[config.mk]
export PLATFORM = asap7
export DESIGN_NAME = ws281x_rx
export DESIGN_NICKNAME = d
export VERILOG_FILES = /design/src/rtl/ws281x_rx.sv
export SDC_FILE = /design/constraint.sdc
export NUM_CORES = 1
export LEC_CHECK = 0
export BUFFER_PORTS_ARGS = -buffer_cell BUFx2_ASAP7_75t_R
export CAP_MARGIN = 20
export CORE_ASPECT_RATIO = 0.8
export CORE_UTILIZATION = 40
export CORNER = WC
export CTS_CLUSTER_DIAMETER = 8
export DETAILED_ROUTE_END_ITERATION = 16
export GPL_ROUTABILITY_DRIVEN = 0
export PLACE_DENSITY = 0.68
export SETUP_SLACK_MARGIN = 40.0
export SLEW_MARGIN = 20
export SYNTH_ARGS = -nofsm -noshare
export SYNTH_HDL_FRONTEND = slang
export SYNTH_SLANG_ARGS = --single-unit
[constraint.sdc]
# times in ps, capacitances in fF
create_clock -name main_clk_buf -period 810 [get_ports main_clk_buf]
set_input_delay 162 -clock main_clk_buf [delete_from_list [all_inputs] [get_ports main_clk_buf]]
set_output_delay 162 -clock main_clk_buf [all_outputs]
set_load 0.5 [all_outputs]
[src/rtl/ws281x_rx.sv]
// WS281x single-wire receiver: classifies high-pulse widths into bits and emits 24-bit GRB words on valid/ready.
// Optional pixel-chain forwarding on dout_o when WS281X_RX_PASSTHRU_EN is defined; otherwise dout_o is tied low.
module ws281x_rx #(
    parameter int unsigned BitThreshCycles = 15,
    parameter int unsigned MinHighCycles   = 4,
    parameter int unsigned MaxHighCycles   = 30,
    parameter int unsigned ResetCycles     = 1250,
    parameter int unsigned CntWidth        = 11
) (
    input  logic        main_clk_buf,
    input  logic        rst_sys_n,
    input  logic        din_i,
    output logic [23:0] data_o,
    output logic        data_valid_o,
    input  logic        data_ready_i,
    output logic        data_first_o,
    output logic        frame_end_o,
    output logic        err_o,
    output logic        overflow_o,
    output logic        dout_o
);

    localparam int unsigned LenW = CntWidth + 1;
    localparam logic [CntWidth-1:0] CntSat = CntWidth'(ResetCycles);
    localparam logic [CntWidth-1:0] CntGap = CntWidth'(ResetCycles - 1);
    localparam logic [LenW-1:0]     MinLen = LenW'(MinHighCycles);
    localparam logic [LenW-1:0]     ThrLen = LenW'(BitThreshCycles);
    localparam logic [LenW-1:0]     MaxLen = LenW'(MaxHighCycles);

    typedef enum logic [1:0] {
        SYNC = 2'd0,
        LOW  = 2'd1,
        HIGH = 2'd2
    } state_e;

    state_e state_q, state_d;

    logic                din_m_q, din_s_q, din_p_q;
    logic [CntWidth-1:0] cnt_q, cnt_d;
    logic [4:0]          bit_cnt_q, bit_cnt_d;
    logic [22:0]         shreg_q, shreg_d;
    logic                first_q, first_d;
    logic                active_q, active_d;
    logic [23:0]         data_q, data_d;
    logic                valid_q, valid_d;
    logic                dfirst_q, dfirst_d;
    logic                err_q, fend_q, ovf_q;

    logic            din_edge, rise, fall, gap_hit;
    logic [LenW-1:0] hi_len;
    logic            gap_ev, err_ev, fend_ev, ovf_ev, shift_en, bit_v, word_done;
    logic [23:0]     new_word;

    assign din_edge = din_s_q ^ din_p_q;
    assign rise     = din_s_q & ~din_p_q;
    assign fall     = ~din_s_q & din_p_q;
    // hi_len is the number of cycles din_s has been high, valid on the falling-edge cycle
    assign hi_len   = LenW'(cnt_q) + LenW'(1);
    // fires exactly once per low stretch, on the cycle the counter steps into saturation
    assign gap_hit  = ~din_s_q & ~din_edge & (cnt_q == CntGap);
    assign cnt_d    = din_edge ? '0 : ((cnt_q == CntSat) ? cnt_q : cnt_q + 1'b1);

    always_ff @(posedge main_clk_buf or negedge rst_sys_n) begin
        if (!rst_sys_n) begin
            din_m_q <= 1'b0;
            din_s_q <= 1'b0;
            din_p_q <= 1'b0;
            cnt_q   <= '0;
        end else begin
            din_m_q <= din_i;
            din_s_q <= din_m_q;
            din_p_q <= din_s_q;
            cnt_q   <= cnt_d;
        end
    end

    always_ff @(posedge main_clk_buf or negedge rst_sys_n) begin
        if (!rst_sys_n) state_q <= SYNC;
        else            state_q <= state_d;
    end

    always_comb begin
        state_d = state_q;
        unique case (state_q)
            SYNC: if (gap_hit) state_d = LOW;
            LOW:  if (rise) state_d = HIGH;
            HIGH: begin
                if ((hi_len >= MaxLen) || (fall && (hi_len < MinLen))) state_d = SYNC;
                else if (fall)                                          state_d = LOW;
            end
            default: state_d = SYNC;
        endcase
    end

    always_comb begin
        gap_ev   = 1'b0;
        err_ev   = 1'b0;
        fend_ev  = 1'b0;
        ovf_ev   = 1'b0;
        shift_en = 1'b0;
        bit_v    = (hi_len >= ThrLen);
        unique case (state_q)
            SYNC: gap_ev = gap_hit;
            LOW: begin
                if (gap_hit) begin
                    gap_ev  = 1'b1;
                    err_ev  = (bit_cnt_q != 5'd0);
                    fend_ev = active_q;
                end
            end
            HIGH: begin
                if (hi_len >= MaxLen) err_ev = 1'b1;
                else if (fall) begin
                    if (hi_len < MinLen) err_ev   = 1'b1;
                    else                 shift_en = 1'b1;
                end
            end
            default: ;
        endcase

        word_done = shift_en && (bit_cnt_q == 5'd23);
        new_word  = {shreg_q, bit_v};

        shreg_d   = shift_en ? new_word[22:0] : shreg_q;
        bit_cnt_d = bit_cnt_q;
        if (gap_ev || (state_d == SYNC)) bit_cnt_d = 5'd0;
        else if (shift_en)               bit_cnt_d = word_done ? 5'd0 : bit_cnt_q + 5'd1;

        first_d = first_q;
        if (gap_ev)         first_d = 1'b1;
        else if (word_done) first_d = 1'b0;

        active_d = active_q;
        if (gap_ev)        active_d = 1'b0;
        else if (shift_en) active_d = 1'b1;

        valid_d  = valid_q & ~data_ready_i;
        data_d   = data_q;
        dfirst_d = dfirst_q;
        if (word_done) begin
            if (!valid_q || data_ready_i) begin
                data_d   = new_word;
                valid_d  = 1'b1;
                dfirst_d = first_q;
            end else begin
                ovf_ev = 1'b1;
            end
        end
    end

    always_ff @(posedge main_clk_buf or negedge rst_sys_n) begin
        if (!rst_sys_n) begin
            bit_cnt_q <= '0;
            shreg_q   <= '0;
            first_q   <= 1'b0;
            active_q  <= 1'b0;
            data_q    <= '0;
            valid_q   <= 1'b0;
            dfirst_q  <= 1'b0;
            err_q     <= 1'b0;
            fend_q    <= 1'b0;
            ovf_q     <= 1'b0;
        end else begin
            bit_cnt_q <= bit_cnt_d;
            shreg_q   <= shreg_d;
            first_q   <= first_d;
            active_q  <= active_d;
            data_q    <= data_d;
            valid_q   <= valid_d;
            dfirst_q  <= dfirst_d;
            err_q     <= err_ev;
            fend_q    <= fend_ev;
            ovf_q     <= ovf_ev;
        end
    end

    assign data_o       = data_q;
    assign data_valid_o = valid_q;
    assign data_first_o = dfirst_q;
    assign err_o        = err_q;
    assign frame_end_o  = fend_q;
    assign overflow_o   = ovf_q;

`ifdef WS281X_RX_PASSTHRU_EN
    logic fwd_q, fwd_d, dout_q, to_sync;

    assign to_sync = (state_q != SYNC) && (state_d == SYNC);

    // the first word of each frame is absorbed; everything after it is repeated downstream
    always_comb begin
        fwd_d = fwd_q;
        if (gap_ev || to_sync)        fwd_d = 1'b0;
        else if (word_done && first_q) fwd_d = 1'b1;
    end

    always_ff @(posedge main_clk_buf or negedge rst_sys_n) begin
        if (!rst_sys_n) begin
            fwd_q  <= 1'b0;
            dout_q <= 1'b0;
        end else begin
            fwd_q  <= fwd_d;
            dout_q <= fwd_q & din_s_q;
        end
    end

    assign dout_o = dout_q;
`else
    assign dout_o = 1'b0;
`endif

endmodule

==> run_results.csv <==
group,metric,value,unit
worst_setup_path,worstPathRequired,869,ps
logic_synthesis,yosysUniqueCellTypes,35,
worst_setup_path,reg2reg_depth,6,
sta,slew_headroom,0.359,
routing,route.detailed.drc,0,
clocking,cts_tree,"done",
clocking,clk_latency,92,ps
floorplanning,die-area,186,um2
power,power_frac_seq,0.482,
clocking,cts_buffer_depth,2,
routing,wl_per_cell,1.62,um
final_layout,areaGrowthSynthToFinish,13.9,%
clocking,clk_pin_slew_worst_paths,35,ps
power,power.internal,0.0000829,W
clocking,cts_made_buffers,9,
power,p_clk_frac,0.437,
hold_path,holdPathStages,1,
final_layout,antenna_cells,0,
logic_synthesis,ys_seq_elements,75,
routing,wirelength,853,um
worst_setup_path,cp_common_cell,"OR5x1",
logic_synthesis,syn_inst,343,
worst_setup_path,criticalPathCategory,"flop to flop",
worst_setup_path,critPathTopFamily,"simple AND/OR/NAND/NOR gates",
sta,clock-skew-final,6.25,ps
worst_setup_path,path_buf_inv,1,
floorplanning,core_area,133,um2
flow_run,maxCapViolations,0,
power,peakVddDrop,0.000632,V
logic_synthesis,synth_area_per_cell,0.158,um2
final_layout,nets,448,
logic_synthesis,async_flop_share,1.00,
worst_setup_path,worst_setup_path_start_kind,"flop",
logic_synthesis,synth_area_leaders,"DFFASRHQNx1 52%, AOI21x1 10%, AND2x2 5.7%",
worst_setup_path,path_depth,6,
sta,hold_slack,66.5,ps
routing,drtIter0Drc,83,
worst_setup_path,worstPathMaxFanout,27,
sta,fin_crit,630,ps
placement,hpwl,602,um
sta,drv_slew,0,
sta,worst_slew_pin_slew,205,ps
sta,rsz0062_at_grt,"no",
power,powerDensity,1990,nW/um2
logic_synthesis,synth_top_area_cell,"DFFASRHQNx1",
logic_synthesis,syn_area,54.2,um2
placement,port_buffers,32,
grt,grt_pass1_wl,1440,um
floorplanning,die_x,15.0,um
floorplanning,start_util,0.407,
sta,setup_viol,0,
power,p_leak,670,nW
routing,ant_nets,0,
logic_synthesis,synth_top_area_frac,0.525,
logic_synthesis,synth-seq-area-share,0.525,
clocking,cts.repair.resized,0,
clocking,root_buffer,"BUFx4",
sta,fin_tns_setup,0,ps
routing,vias_per_cell,6.15,
power,pwr-share-comb,0.080,
floorplanning,num_rows,38,
worst_setup_path,cp_cell_sequence,"OR5x1 > AND5x1 > OR5x1 > BUFx2 > AND2x4 > AOI21x1",
worst_setup_path,slowest_delay,143,ps
grt,globalRouteOverflowTotal,0,
logic_synthesis,dominantRegCellSynth,"DFFASRHQNx1",
routing,first_pass_iters,4,
power,switchingPower,0.0000394,W
final_layout,drive_gt1_frac,0.276,
grt,grt_usage,0.0599,
worst_setup_path,cp-end-kind,"flop",
clocking,postCtsHoldBufs,0,
routing,num_vias,3227,
floorplanning,io_pins,34,
floorplanning,die_y,12.4,um
worst_setup_path,cp_slowest_cell,"DFFASRHQNx1",
sta,hold_viol_final,0,
final_layout,nFillCells,655,
clocking,cts.sinks,75,
grt,grt_max_degree,42,
clocking,cts.htree.levels,3,
worst_setup_path,arrival,689,ps
power,switching_share,0.320,
sta,finalCritPeriodShare,0.778,
clocking,cts_setup_buffers,0,
grt,grt_pass1_vias,3088,
hold_path,hold_path_class,"input pin to flop",
sta,fmax,1590,MHz
logic_synthesis,yosys_warnings,1,
outcome,status,"finished clean",
## flip-flops by register name, indices dropped and copies added, names as in the netlist
name          cells
active_q          1
bit_cnt_q         5
cnt_q            11
data_first_o      1
data_o           24
data_valid_o      1
din_m_q           1
din_p_q           1
din_s_q           1
err_o             1
first_q           1
frame_end_o       1
overflow_o        1
shreg_q          23
state_q           2
## synth_stat cells, types with 4 or more instances
library cell / instances
AND4x1: 7
AND2x4: 16
NAND2x1: 20
NOR2x1: 9
BUFx2: 10
AND3x1: 11
INVx1: 44
DFFASRHQNx1: 75
AND2x2: 35
AOI21x1: 47
BUFx6f: 4
OR3x1: 13
AO21x1: 5
OR5x1: 4
OA211x2: 4
OA21x2: 7
## power by group through the flow
stage | logic, W | clock network (W) | registers (W)
6_report | 0.00000984 | 0.0000538 | 0.0000593
5_1_grt | 0.0000106 | 0.0000580 | 0.0000593
4_1_cts | 0.00000980 | 0.0000550 | 0.0000593
3_5_place_dp | 0.00000977 | 0 | 0.0000611
3_3_place_gp | 0.00000967 | 0 | 0.0000610
2_1_floorplan | 0.00000952 | 0 | 0.0000599
## final timing paths
kind | startpoint | end | slack (ps)
setup / recovery | cnt_q[3] | data_o[18] | 180
hold / removal | din_i | din_m_q | 66
setup reg to reg | cnt_q[3] | data_o[18] | 180
hold reg to reg | din_m_q | din_s_q | 67
max in group asynchronous | rst_sys_n | err_o | 538
min in group asynchronous | rst_sys_n | shreg_q[8] | 94
## area by class of cell
cell class	instances	area (um2)	area share
multi-input combinational	202	21.5	0.349
clock buffer	11	1.17	0.0189
tap	76	2.22	0.0359
tie	76	3.32	0.0539
sequential	75	28.4	0.461
timing repair buffer	36	2.67	0.0432
clock inverter	5	0.452	0.00733
inverter	44	1.92	0.0312
## through the flow
step	cells	area, um2	setup slack (ps)	utilization	total power [W]
CTS	525	61.7	184	0.464	0.000124
floorplan	417	57.4	303	-	0.0000694
global route	525	61.7	166	0.464	0.000128
finish	525	61.7	180	0.464	0.000123
detailed placement	509	60.1	188	0.452	0.0000708
global placement	509	60.1	204	0.452	0.0000707
## logic make-up (layout without fill, tap and decap cells)
kind of cell	count (synthesis)	count (layout)	share of synthesized area
AND/OR/NAND/NOR	129	129	0.240
AO/OA/AOI/OAI	69	69	0.146
XOR/XNOR	4	4	0.0118
buffers and inverters	64	96	0.0764
flip-flops	75	75	0.525
other	2	76	0.00161
## per-layer routing
| metal | vias up | global-route usage | wire length [um] |
|---|---|---|---|
| M4 | 34 | 0.0169 | 60 |
| M7 | - | 0 | 0 |
| M6 | 0 | 0 | 1 |
| M3 | 139 | 0.114 | 414 |
| M2 | 1816 | 0.141 | 351 |
| M5 | 2 | 0.0240 | 25 |
| M1 | 1236 | - | - |
## cells in the final DEF, fill, tap and decap left out, types with 9 or more instances in the layout
master / instances
DFFASRHQNx1: 75
TIEHIx1: 75
AOI21x1: 47
INVx1: 44
AND2x2: 35
BUFx2: 34
NAND2x1: 20
AND2x4: 16
OR3x1: 13
AND3x1: 11
NOR2x1: 9
BUFx4: 9
(Power assumes the default switching activity.)
